### src/rtl/bcd_banner_tx_pkg.sv
// Shared constants for the banner transmit path: ASCII codes used when
// rendering BCD digits and the FSM state encodings. The ASCII constants are
// also used by signal_decoder.
package bcd_banner_tx_pkg;

   // ASCII codes
   localparam logic [7:0] ASCII_ZERO  = 8'h30;
   localparam logic [7:0] ASCII_CR    = 8'h0D;
   localparam logic [7:0] ASCII_LF    = 8'h0A;
   localparam logic [7:0] ASCII_QMARK = 8'h3F;

   // FSM state encodings
   localparam int unsigned STATE_W = 3;
   localparam logic [STATE_W-1:0] ST_IDLE    = 3'd0;
   localparam logic [STATE_W-1:0] ST_SEND    = 3'd1;
   localparam logic [STATE_W-1:0] ST_TERM_CR = 3'd2;
   localparam logic [STATE_W-1:0] ST_TERM_LF = 3'd3;
   localparam logic [STATE_W-1:0] ST_DONE    = 3'd4;

   // Render one BCD nibble as ASCII; values above 9 become bad_char.
   function automatic logic [7:0] bcd_to_ascii(input logic [3:0] nibble,
                                               input logic [7:0] bad_char);
      if (nibble > 4'd9) begin
         return bad_char;
      end
      return ASCII_ZERO + {4'b0000, nibble};
   endfunction

endpackage

### src/rtl/bcd_banner_tx_bcd2ascii.sv
// Combinational BCD nibble to ASCII character converter.
module bcd2ascii
   import bcd_banner_tx_pkg::*;
#(
   parameter logic [7:0] BAD_CHAR = ASCII_QMARK
) (
   input  logic [3:0] bcd,
   output logic [7:0] ascii
);

   // Digits 0-9 map to '0'-'9'; anything else to BAD_CHAR
   always_comb begin
      ascii = bcd_to_ascii(bcd, BAD_CHAR);
   end

endmodule

### src/rtl/bcd_banner_tx.sv
// Banner transmitter: snapshots the displayed BCD digit set on start and
// writes it, most significant digit first, as ASCII into the UART TX FIFO.
// Optional macro BCD_BANNER_TX_CRLF_EN appends CR LF to each frame.
module bcd_banner_tx
   import bcd_banner_tx_pkg::*;
#(
   parameter int unsigned DIGITS   = 6,
   parameter logic [7:0]  BAD_CHAR = 8'h3F
) (
   input  logic                  clk,
   input  logic                  reset,
   input  logic                  start,
   input  logic [4*DIGITS-1:0]   data_in,
   input  logic                  tx_full,
   output logic [7:0]            data_out,
   output logic                  wr_data,
   output logic                  busy,
   output logic                  done_tick
);

   localparam int unsigned IDX_W = (DIGITS > 1) ? $clog2(DIGITS) : 1;
   localparam logic [IDX_W-1:0] IDX_TOP = IDX_W'(DIGITS - 1);

   logic [STATE_W-1:0]   state_q, state_d;
   logic [4*DIGITS-1:0]  snap_q, snap_d;
   logic [IDX_W-1:0]     idx_q, idx_d;
   logic [7:0]           last_q, last_d;

   logic [3:0]           digit;
   logic [7:0]           digit_char;
   logic                 wr;
   logic [7:0]           char;

   // Select the snapshot digit addressed by the current index
   always_comb begin
      digit = '0;
      for (int unsigned k = 0; k < DIGITS; k++) begin
         if (idx_q == IDX_W'(k)) begin
            digit = snap_q[4*k +: 4];
         end
      end
   end

   bcd2ascii #(
      .BAD_CHAR (BAD_CHAR)
   ) u_bcd2ascii (
      .bcd   (digit),
      .ascii (digit_char)
   );

   // Next-state, snapshot, index and write-strobe logic
   always_comb begin
      state_d = state_q;
      snap_d  = snap_q;
      idx_d   = idx_q;
      last_d  = last_q;
      wr      = 1'b0;
      char    = last_q;
      case (state_q)
         ST_IDLE: begin
            if (start) begin
               snap_d  = data_in;
               idx_d   = IDX_TOP;
               state_d = ST_SEND;
            end
         end
         ST_SEND: begin
            if (!tx_full) begin
               wr     = 1'b1;
               char   = digit_char;
               last_d = digit_char;
               if (idx_q == '0) begin
`ifdef BCD_BANNER_TX_CRLF_EN
                  state_d = ST_TERM_CR;
`else
                  state_d = ST_DONE;
`endif
               end else begin
                  idx_d = idx_q - IDX_W'(1);
               end
            end
         end
`ifdef BCD_BANNER_TX_CRLF_EN
         ST_TERM_CR: begin
            if (!tx_full) begin
               wr      = 1'b1;
               char    = ASCII_CR;
               last_d  = ASCII_CR;
               state_d = ST_TERM_LF;
            end
         end
         ST_TERM_LF: begin
            if (!tx_full) begin
               wr      = 1'b1;
               char    = ASCII_LF;
               last_d  = ASCII_LF;
               state_d = ST_DONE;
            end
         end
`endif
         ST_DONE: begin
            state_d = ST_IDLE;
         end
         default: begin
            state_d = ST_IDLE;
         end
      endcase
   end

   // State registers with asynchronous active-low reset
   always_ff @(posedge clk or negedge reset) begin
      if (!reset) begin
         state_q <= ST_IDLE;
         snap_q  <= '0;
         idx_q   <= '0;
         last_q  <= '0;
      end else begin
         state_q <= state_d;
         snap_q  <= snap_d;
         idx_q   <= idx_d;
         last_q  <= last_d;
      end
   end

   // The strobe is combinational on tx_full so a write lands in the first
   // free cycle; data_out shows the registered last character otherwise.
   assign wr_data   = wr;
   assign data_out  = char;
   assign busy      = (state_q != ST_IDLE) && (state_q != ST_DONE);
   assign done_tick = (state_q == ST_DONE);

endmodule

### config.mk
export PLATFORM = asap7
export DESIGN_NAME = bcd_banner_tx
export DESIGN_NICKNAME = d
export VERILOG_FILES = /design/src/rtl/bcd_banner_tx_pkg.sv /design/src/rtl/bcd_banner_tx_bcd2ascii.sv /design/src/rtl/bcd_banner_tx.sv
export SDC_FILE = /design/constraint.sdc
export NUM_CORES = 1
export LEC_CHECK = 0
export ABC_AREA = 1
export BUFFER_PORTS_ARGS = -buffer_cell BUFx4_ASAP7_75t_R
export CAP_MARGIN = 20
export CORE_MARGIN = 1.2
export CORE_UTILIZATION = 40
export CORNER = TC
export DETAILED_ROUTE_END_ITERATION = 8
export PLACE_DENSITY_LB_ADDON = 0.1
export SYNTH_ARGS = -nofsm -noshare
export SYNTH_HDL_FRONTEND = slang
export SYNTH_SLANG_ARGS = --single-unit
### constraint.sdc
# times in ps, capacitances in fF
create_clock -name clk -period 290 [get_ports clk]
set_input_delay 58 -clock clk [delete_from_list [all_inputs] [get_ports clk]]
set_output_delay 58 -clock clk [all_outputs]
set_load 5 [all_outputs]
## After elaboration in Yosys (flattened, before gate mapping)

Cells that the tools add are included.

| cells by class | value |
|---|---|
| $add $sub $neg | 2 |
| multiply operators | 0 |
| div/mod/pow operators | 0 |
| $lt $le $gt $ge | 1 |
| equality and inequality tests | 12 |
| shift operators | 0 |
| mux-type cells | 21 |
| bitwise operators | 0 |
| reduce and logical (&&, ||, !) cells | 8 |

Operators with widths:

| kind | number |
|---|---|
| $mux W8 | 4 |
| $mux W4 | 6 |
| $mux W3 | 6 |
| $pmux W3 S2 | 2 |
| $eq A3 B3 Y1 const B | 3 |
| $ne A2 B2 Y1 const B | 4 |
| $add A6 B4 Y7 const A | 1 |
| $eq A3 B1 Y1 const B | 2 |
| $eq A3 B2 Y1 const B | 2 |
| $logic_not A3 Y1 | 2 |
| $gt A4 B4 Y1 const B | 1 |
| $reduce_and A4 Y1 | 1 |
| $mux W1 | 3 |
| $ne A3 B3 Y1 const B | 1 |
| $reduce_and A3 Y1 | 1 |
| $reduce_bool A3 Y1 | 1 |
| $sub A3 B1 Y3 const B | 1 |
| $reduce_and A2 Y1 | 1 |
| $reduce_bool A2 Y1 | 1 |
| $logic_and A1 B1 Y1 | 1 |

| storage, ports and cells | value |
|---|---|
| register bits after elaboration | 38 |
| latch bits | 0 |
| RAM bits | 0 |
| ROM bits | 0 |
| input port bits | 28 |
| output and inout port bits | 11 |
| word-level logic and storage cells | 48 |
| memories kept | 0 |

## Logic depth before layout (Yosys ltp)

Gate-level depths: netlist of the first run.

| depth | value |
|---|---|
| word-level depth | 12 |
| mapped depth | 9 |
| gate-level depth less buffers | 8 |

## By module

A second synthesis of the first run with hierarchy kept.

| unflattened totals | value |
|---|---|
| cell total of the unflattened synthesis | 204 |
| area, all modules | 30.778 sq um |

By module, submodules not included:

| module | instances | cells each | area each (sq um) |
|---|---|---|---|
| bcd_banner_tx | 1 | 190 | 29.656 |
| bcd2ascii | 1 | 14 | 1.123 |

## Worst setup path after synthesis of the first run

Ideal clock, no wire load.

| timing | value |
|---|---|
| path kind | reg-to-output |
| start point | reg idx_q[2] |
| end point | out data_out[0] |
| data arrival time | 242.3 ps |
| required time | 232.0 ps |
| slack | -10.3 ps |
| stages on the path, launching flop included | 8 |
| cell sequence | DFFASRHQNx1 > BUFx3 > NAND3x1 > NOR2x1 > NOR2x1 > NAND3x1 > OAI21x1 > AOI21x1 |

| on the way | value |
|---|---|
| longest elaborated chain between the ends | 12 |

Ends and longest elaborated chain:

| what | line | text |
|---|---|---|
| from (decl) | bcd_banner_tx.sv:26 | `logic [IDX_W-1:0] idx_q, idx_d;` |
| from (signal assigned) | bcd_banner_tx.sv:120 | `idx_q <= idx_d;` |
| $logic_not A3 Y1 | bcd_banner_tx.sv:38 | `if (idx_q == IDX_W'(k)) begin` |
| $mux W4 (5 in series) | bcd_banner_tx.sv:38 |  |
| $mux W4 * | bcd_banner_tx.sv:38 |  |
| $gt A4 B4 Y1 | bcd_banner_tx_pkg.sv:23 | `if (nibble > 4'd9) begin` |
| $mux W1 | bcd_banner_tx_pkg.sv:23 |  |
| $mux W8 * | bcd_banner_tx_pkg.sv:26 | `return ASCII_ZERO + {4'b0000, nibble};` |
| $mux W8 * | n/a |  |
| $mux W8 * | bcd_banner_tx.sv:59 | `case (state_q)` |
| to (decl) | bcd_banner_tx.sv:15 | `output logic [7:0] data_out,` |

Mark *: on every way between the ends. The rest lies on a longest branch, timed or not.

## Worst setup path after layout of the first run

| timing | value |
|---|---|
| start point | reg idx_q[1] |
| end point | out data_out[0] |

The elaborated chain is that of the path after synthesis.

==> results of run 1 <==
[routing by layer]
layer	vias up	track usage (%)	wire length, um
M1	748	-	-
M4	22	2.227	35
M5	0	1.961	20
M2	991	12.23	207
M3	69	10.80	248
M7	-	0	0
M6	0	0	0
[layout make-up]
cell class | instances | area (um2) | area share [%]
Multi-Input combinational cell | 124 | 13.54 | 34.02
Tie cell | 37 | 1.618 | 4.064
Inverter | 12 | 0.6853 | 1.721
Clock buffer | 8 | 0.9185 | 2.307
Tap cell | 60 | 1.750 | 4.394
Timing Repair Buffer | 65 | 7.275 | 18.27
Sequential cell | 37 | 14.03 | 35.23
[cells in the mapped netlist, drive strengths merged]
cell type	number	area share [%]
NAND3	4	2.2
OR3	2	0.61
OR4	2	0.72
OAI21	5	2.0
INV	12	2.1
AND2	4	1.4
BUF	10	3.7
XOR2	1	0.56
AND3	2	0.61
DFFASRHQN	37	49
NOR2	48	15
AO21	27	8.3
NOR3	16	9.0
AOI21	3	1.2
NAND2	10	3.3
TIEHI	1	0.15
[power groups by stage]
stage	logic [W]	clock network, W	registers (W)
after floorplan	0.000368	0	0.000293
after global placement	0.000468	0	0.000302
after detailed placement	0.000472	0	0.000301
after CTS	0.000499	0.000106	0.000297
after global routing	0.000534	0.000110	0.000300
final	0.000509	0.000104	0.000296
[logic make-up after synthesis]
kind of cell,share of synthesized area [%]
other,0.1532
AO/OA/AOI/OAI,11.54
XOR/XNOR,0.5618
flip-flops,49.13
buffers and inverters,5.822
AND/OR/NAND/NOR,32.79
[how the worst max path moves through the flow]
stage          slack (ps)  cells past startpoint           to            startpoint
6_report              -75                      8  data_out[0]  idx_q[1]$_DFFE_PN0P_
5_1_grt               -89                      8  data_out[1]  idx_q[1]$_DFFE_PN0P_
4_1_cts               -82                      8  data_out[0]  idx_q[1]$_DFFE_PN0P_
3_5_place_dp          -26                      8  data_out[1]  idx_q[1]$_DFFE_PN0P_
3_3_place_gp          -22                      8  data_out[1]  idx_q[1]$_DFFE_PN0P_
2_1_floorplan          -2                      7  data_out[0]  idx_q[2]$_DFFE_PN0P_
[worst max-delay path, stage by stage (launching register included)]
cell,delay (ps)
DFFASRHQNx1,81
BUFx3,35
NAND3x2,20
BUFx3,23
NOR2x1,8
OR3x1,32
NOR3x1,14
AOI21x1,16
BUFx6f,23
[repair_timing]
action	4_1_cts	5_1_grt
endpoints found under the setup margin	9	10
setup buffers	2	4
hold buffers	0	0
pin swaps	8	4
resized for setup	24	9
[registers in the layout, indices dropped and copies added (netlist names)]
register / flops
last_q: 8
idx_q: 3
state_q: 2
snap_q: 24
[through the flow]
stage / cell area, um2 / utilization (%) / std cells
5_1_grt: 39.82 / 58.73 / 343
3_5_place_dp: 37.32 / 55.05 / 330
3_3_place_gp: 37.32 / 55.05 / 330
4_1_cts: 39.15 / 57.74 / 340
2_1_floorplan: 30.56 / - / 220
6_report: 39.82 / 58.73 / 343
==> metrics.txt, run 1 <==
Setup Skew=4.474 ps; # IOs=39; n_diodes=0; # nets final=310; total grt overflow=0; mean area per synthesized cell=0.1552 um2; Post-Synthesis Cells=184; largest net degree at the start of global routing=41; HP Class=in -> async; Seq cells post-synth=37; clock share of power=11.4%; Unique masters post-synth=25; first-pass GRT wire length=862 um; Starting Density=42.11%; outcome=complete, but fails checks; vias per cell=5.335; critical path peak fanout=4; P per Cell Area=22810 nW/um2; Achievable Freq=2737 MHz; Tcrit/Tclk final=126.0%; violated checks=negative setup slack; slew of the pin with the lowest slew margin=91.72 ps; Fin. Hold Viols=0; VDD IR max=4.484 mV; Routed WL=512 um; Tmin final=365.4 ps; CTS sink cnt=37; Seq pwr share=32.5%; final max-slew violation count=0; Critical Path AT=307 ps; Routed Antenna Nets=0; Slew HR=71.34%; via count=1830; CTS tree=built; cell internal pwr=0.0005360 W; most common cell after layout, fill and taps aside=NOR2x1; row count=30; unrepaired setup endpoints after global routing=true; YS warnings=1; synthesis-to-finish area growth=39.48%; sequential fraction of the synthesis area=49.13%; final setup violation count=6; Syn Std Cell Area=28.55 um2; WS Path Type=reg -> out; Psw=0.0003723 W; Max Cap Viol=0; PortBufs=38; CTS root buf=BUFx2; DRC Markers=0; WP data required=232 ps; Initial DRC Count=52; Worst R2R Start=idx_q[1]$_DFFE_PN0P_; Die H=10.85 um; Die X-Extent=10.85 um; Worst-path clk slew=34 ps; Critical Path Sink Type=output port; CP startpoint kind=flop; detailed placer's ending HPWL=403 um; DIE AREA=117.7 um2; number of buffers created by CTS=5; WL/cell=1.493 um; Pwr Total=0.0009084 W; drt pass-1 iters=4; core area=67.80 um2; Hold WS=15.99 ps; Worst R2R Setup Slack=3 ps; r2r worst-path depth=9; static leakage=28.73 nW; htree depth=2; Skew-Pair Late Insertion Delay=53 ps; clock buffer depth=2; RePlAce Congestion=0.5155; Logic pwr share=56.0%; switching share of power=40.99%; pre-CTS setup slack=-25.90 ps; proportion of layout cells with a drive suffix above 1=33.57%; FF-to-FF End=idx_q[0]$_DFFE_PN0P_; global-route usage over all layers=5.565%; most frequent cells in the layout=NOR2x1, DFFASRHQNx1, TIEHIx1; Setup TNS=-300.7 ps; vias in the first global route=1774; fin worst setup slack=-75.35 ps; Filler Cell Count=387
No activity file was read; power rests on OpenSTA's default activity.
==> run 2, diff against run 1 <==
- clock period: 290 -> 320 ps (I/O delays scaled with it)
==> run 2 against run 1 <==
The run still ends with negative setup slack unresolved. Largest power group unchanged. Global-route usage is 0.082 points lower. Critical path type unchanged. Highest routed layer unchanged. Power shrank 13%. Final area decreased by 4.7%. Via count grew 1.5%. Die area stayed put. Critical path depth rose by 1. Cell count decreased by 3.2%.
==> metrics.txt, run 2 (synthesis results as in run 1) <==
outcome=complete, but fails checks (unchanged); violated checks=negative setup slack (unchanged); total grt overflow=0 (unchanged); Finished Layout Cells=332 (was 343); Routed Antenna Nets=0 (unchanged); cell chain of the critical path=BUFx3 > INVx2 > NAND2x2 > NOR3x1 > NOR3x1 > NAND2x1 > OAI21x1 > AOI21x1 > BUFx6f (was BUFx3 > NAND3x2 > BUFx3 > NOR2x1 > OR3x1 > NOR3x1 > AOI21x1 > BUFx6f); max reg flops=24 (unchanged); Largest Register=snap_q (unchanged); CTS tree=built (unchanged); PortBufs=38 (unchanged); critical path peak fanout=4 (unchanged); final setup violation count=4 (was 6); Fin. Hold Viols=0 (unchanged); Die H=10.85 um (unchanged); global-route usage over all layers=5.483% (was 5.565%); Worst-path clk slew=36 ps (was 34 ps); core area=67.80 um2 (unchanged); most frequent cells in the layout=NOR2x1, DFFASRHQNx1, TIEHIx1 (unchanged); wire length on M3=233 um (was 248 um); most common cell after layout, fill and taps aside=NOR2x1 (unchanged); CTS sink cnt=37 (unchanged); static leakage=25.36 nW (was 28.73 nW); CP startpoint kind=flop (unchanged); proportion of layout cells with a drive suffix above 1=29.41% (was 33.57%); most used cell, CP=NOR3x1 (was BUFx3); largest net degree at the start of global routing=39 (was 41); VDD IR max=5.254 mV (was 4.484 mV); pre-CTS setup slack=-9.196 ps (was -25.90 ps); # IOs=39 (unchanged); n_diodes=0 (unchanged); final max-slew violation count=0 (unchanged); Achievable Freq=2663 MHz; WP data required=256 ps (was 232 ps); Pwr Total=0.0007873 W (was 0.0009084 W); WL/cell=1.542 um (was 1.493 um); Slowest cell on crit path=DFFASRHQNx1 (unchanged); Slew HR=61.18% (was 71.34%); Max Cap Viol=0 (unchanged); Initial DRC Count=66 (was 52); HP Class=in -> async (unchanged); Die X-Extent=10.85 um (unchanged); slew of the pin with the lowest slew margin=124.2 ps (was 91.72 ps); CTS root buf=BUFx2 (unchanged); Skew-Pair Late Insertion Delay=52 ps (was 53 ps); M4 routed WL=34 um (was 35 um); DRC Markers=0 (unchanged); Critical Path AT=312 ps (was 307 ps); drt pass-1 iters=2 (was 4); Setup Skew=4.587 ps (was 4.474 ps); via count=1858 (was 1830); Tmin final=375.6 ps; synthesis-to-finish area growth=32.99% (was 39.48%); Cell Count Post-Placement=316 (was 330); RePlAce Congestion=0.5527 (was 0.5155); Largest regs=snap_q x24, last_q x8, idx_q x3 (unchanged); htree depth=2 (unchanged); P per Cell Area=20740 nW/um2 (was 22810 nW/um2); detailed placer's ending HPWL=385.7 um (was 403 um); row count=30 (unchanged); clock buffer depth=2 (unchanged); first-pass GRT wire length=851 um (was 862 um); vias per cell=5.596 (was 5.335); wl on M2=218 um (was 207 um); Tcrit/Tclk final=117.4%; Routed WL=512 um (unchanged); WS Path Type=reg -> out (unchanged); number of buffers created by CTS=5 (unchanged); CP peak stage delay=71 ps (was 81 ps); fin worst setup slack=-55.55 ps (was -75.35 ps); Filler Cell Count=381 (was 387); unrepaired setup endpoints after global routing=true (unchanged); Critical Path Sink Type=output port (unchanged); # nets final=299 (was 310); DIE AREA=117.7 um2 (unchanged); vias in the first global route=1896 (was 1774); Starting Density=42.11% (unchanged)
[run 2: final timing paths]
| path | startpoint | end | slack, ps | cells after the start |
|---|---|---|---|---|
| max | idx_q[1]$_DFFE_PN0P_ | data_out[2] | -56 | 9 |
| min | reset | last_q[0]$_DFF_PN0_ | 19 | 1 |
| max reg2reg | idx_q[1]$_DFFE_PN0P_ | idx_q[0]$_DFFE_PN0P_ | 25 | 10 |
| min reg2reg | last_q[5]$_DFF_PN0_ | last_q[5]$_DFF_PN0_ | 51 | 1 |
| max in group asynchronous | reset | snap_q[19]$_DFFE_PN0P_ | 270 | 1 |
| min in group clk | tx_full | state_q[2]$_DFFE_PN0P_ | 22 | 2 |
[run 2: layout make-up]
cell class | instances | area, um2 | share of cell area [%]
clock buffer | 8 | 0.8456 | 2.227
inverter | 12 | 0.6561 | 1.728
multi-input combinational | 124 | 13.31 | 35.06
sequential | 37 | 14.03 | 36.94
tap | 60 | 1.750 | 4.608
tie | 37 | 1.618 | 4.263
timing repair buffer | 54 | 5.759 | 15.17
[run 2: routing by layer]
metal	vias up	share of wire [%]	GRT usage, %
M7	-	0	0
M4	24	6.6	2.294
M5	0	5.1	2.236
M6	0	0	0
M2	1038	43	12.08
M1	727	-	-
M3	69	46	10.32
[run 2: per-stage QoR]
stage,hold WS [ps],util (%),cell area [um2],setup TNS [ps]
final,18.87,56.00,37.97,-211.6
after global routing,18.45,56.00,37.97,-272.0
after CTS,19.37,55.20,37.43,-235.9
after detailed placement,53.13,52.56,35.63,-27.36
after global placement,52.99,52.56,35.63,-17.74
after floorplan,42.84,-,30.12,0
[run 2: report_power, final]
| group | switching (W) | internal, W | total (W) |
|---|---|---|---|
| clock network | 0.0000453 | 0.0000450 | 0.0000904 |
| registers | 0.0000526 | 0.000215 | 0.000267 |
| logic | 0.000233 | 0.000196 | 0.000430 |
[run 2: timing repair]
| action | in CTS | in global routing |
|---|---|---|
| cloned | 0 | 0 |
| hold buffers | 0 | 0 |
| setup buffers | 7 | 1 |
| pin swaps | 3 | 8 |
| resized for setup | 10 | 8 |
| endpoints found under the setup margin | 6 | 8 |
[run 2: worst max-delay path, delay by kind of cell, from the launching register on]
| family | cells | cell delay, ps |
|---|---|---|
| AOI/OAI and AO/OA | 2 | 45 |
| buffers and inverters | 3 | 65 |
| DFF | 1 | 71 |
| and+or+nand+nor | 4 | 75 |
==> run 3, diff against run 2 <==
- CORE_UTILIZATION: 40 -> 45
==> run 3 against run 2 <==
Utilization increased by 5.7 points. The run still ends with negative setup slack unresolved. Power decreased by 5.2%. Cell count decreased by 2.4%. Register-to-register slack got worse by 9 ps. Critical endpoint is now data_out[1].
==> metrics.txt, run 3 (synthesis results as in run 1) <==
RePlAce Congestion=0.5324 (was 0.5527); vias in the first global route=1717 (was 1896); via count=1834 (was 1858); most common cell after layout, fill and taps aside=NOR2x1 (unchanged); Tmin final=379.8 ps (was 375.6 ps); WS Path Type=reg -> out (unchanged); drt pass-1 iters=2 (unchanged); clock share of power=9.5% (was 11.5%); Achievable Freq=2633 MHz (was 2663 MHz); Tcrit/Tclk final=118.7% (was 117.4%); Critical Path Sink Type=output port (unchanged); Worst R2R Start=idx_q[1]$_DFFE_PN0P_ (unchanged); number of buffers created by CTS=5 (unchanged); clock buffer depth=2 (unchanged); r2r worst-path depth=10 (unchanged); Cell Area, Placed=35.66 um2 (was 35.63 um2); largest net degree at the start of global routing=38 (was 39); # nets final=296 (was 299); Initial DRC Count=63 (was 66); Worst-path clk slew=33 ps (was 36 ps); Worst R2R Setup Slack=17 ps (was 25 ps); first-pass GRT wire length=805 um (was 851 um); violated checks=negative setup slack (unchanged); total grt overflow=0 (unchanged); htree depth=2 (unchanged); Routed Antenna Nets=0 (unchanged); Fin. Hold Viols=0 (unchanged); switching share of power=42.31% (was 42.07%); Seq pwr share=35.9% (was 34.0%); CTS root buf=BUFx2 (unchanged); Hold WS=17.46 ps (was 18.87 ps); Skew-Pair Late Insertion Delay=51 ps (was 52 ps); Finished Layout Cells=324 (was 332); Starting Density=47.90% (was 42.11%); # IOs=39 (unchanged); core area=59.60 um2 (was 67.80 um2); Critical Path AT=316 ps (was 312 ps); unrepaired setup endpoints after global routing=true (unchanged); row count=28 (was 30); Largest Register=snap_q (unchanged); Largest regs=snap_q x24, last_q x8, idx_q x3 (unchanged); WP data required=256 ps (about the same); Slew HR=68.68% (was 61.18%); Logic pwr share=54.5% (was 54.6%); FF-to-FF End=idx_q[0]$_DFFE_PN0P_ (unchanged); most frequent cells in the layout=NOR2x1, DFFASRHQNx1, TIEHIx1 (unchanged); critical path peak fanout=8 (was 4); multi-input logic area=12.83 um2 (was 13.31 um2); Cell Count Post-Placement=315 (was 316); hold buffers post-CTS=0 (unchanged); Max Cap Viol=0 (unchanged); Die X-Extent=10.36 um (was 10.85 um); synthesis-to-finish area growth=28.80% (was 32.99%); P per Cell Area=20300 nW/um2 (was 20740 nW/um2); n_diodes=0 (unchanged); max reg flops=24 (unchanged); register area=14.03 um2 (unchanged); DIE AREA=107.4 um2 (was 117.7 um2); fin worst setup slack=-59.85 ps (was -55.55 ps); Psw=0.0003159 W (was 0.0003312 W); Routed WL=482 um (was 512 um); outcome=complete, but fails checks (unchanged); global-route usage over all layers=5.733% (was 5.483%); Die H=10.36 um (was 10.85 um); PortBufs=38 (unchanged); slew of the pin with the lowest slew margin=100.2 ps (was 124.2 ps); Final Instance Area=36.77 um2 (was 37.97 um2); vias per cell=5.660 (was 5.596); CP startpoint kind=flop (unchanged); final setup violation count=4 (unchanged); static leakage=23.94 nW (was 25.36 nW); VDD IR max=4.313 mV (was 5.254 mV); final max-slew violation count=0 (unchanged); detailed placer's ending HPWL=367.5 um (was 385.7 um); WL/cell=1.488 um (was 1.542 um); DRC Markers=0 (unchanged); Filler Cell Count=351 (was 381); Setup Skew=4.582 ps (was 4.587 ps); cell internal pwr=0.0004307 W (was 0.0004560 W); CTS tree=built (unchanged); final core occ=61.69% (was 56.00%); proportion of layout cells with a drive suffix above 1=26.49% (was 29.41%); CTS sink cnt=37 (unchanged); HP Class=in -> async (unchanged)
-- run 3: worst max path at each step --
| stage | start | slack [ps] | cells after the start | endpoint |
|---|---|---|---|---|
| floorplan | idx_q[2]$_DFFE_PN0P_ | 14 | 7 | data_out[0] |
| global placement | idx_q[0]$_DFFE_PN0P_ | -7 | 8 | data_out[0] |
| detailed placement | idx_q[0]$_DFFE_PN0P_ | -11 | 8 | data_out[0] |
| CTS | idx_q[1]$_DFFE_PN0P_ | -65 | 8 | data_out[0] |
| global route | idx_q[1]$_DFFE_PN0P_ | -75 | 8 | data_out[0] |
| finish | idx_q[1]$_DFFE_PN0P_ | -60 | 8 | data_out[1] |
-- run 3: cell type report --
class / count / area share, %
multi-input combinational: 124 / 34.89
timing repair buffer: 51 / 14.75
inverter: 12 / 1.705
tie: 37 / 4.401
tap: 56 / 4.441
sequential: 37 / 38.14
clock buffer: 7 / 1.665
-- run 3: stage by stage --
stage                     TNS, ps  setup slack (ps)  total power [W]
after CTS                  -247.4            -65.20        0.0007494
after detailed placement   -33.04            -11.22        0.0006605
final                      -229.1            -59.85        0.0007466
after floorplan                 0             13.70        0.0005870
after global routing       -286.4            -74.67        0.0007760
after global placement     -20.98            -7.431        0.0006587
-- run 3: critical path, stage by stage (launching register included) --
cell         delay, ps
DFFASRHQNx1         78
BUFx6f              29
NAND2x2             29
NOR3x1              21
NOR2x1              18
NAND3x1             17
OAI21x1             26
AOI21x1             18
BUFx6f              23
-- run 3: metal layers --
| metal | wire, um | GRT usage [%] |
|---|---|---|
| M7 | 0 | 0 |
| M4 | 36 | 2.403 |
| M3 | 220 | 10.09 |
| M5 | 23 | 2.375 |
| M2 | 201 | 13.43 |
| M6 | 0 | 0 |
-- run 3: power groups by stage --
stage	combinational [W]	clock [W]	sequential [W]
after floorplan	0.000322	0	0.000265
after global placement	0.000383	0	0.000276
after detailed placement	0.000385	0	0.000275
after CTS	0.000408	0.0000727	0.000269
after global routing	0.000428	0.0000755	0.000272
final	0.000407	0.0000710	0.000268
-- run 3: repair_timing --
| action | 4_1_cts | 5_1_grt |
|---|---|---|
| pin swaps | 8 | 3 |
| gates cloned | 0 | 0 |
| resized for setup | 10 | 2 |
| endpoints found under the setup margin | 6 | 6 |
| setup buffers | 2 | 0 |
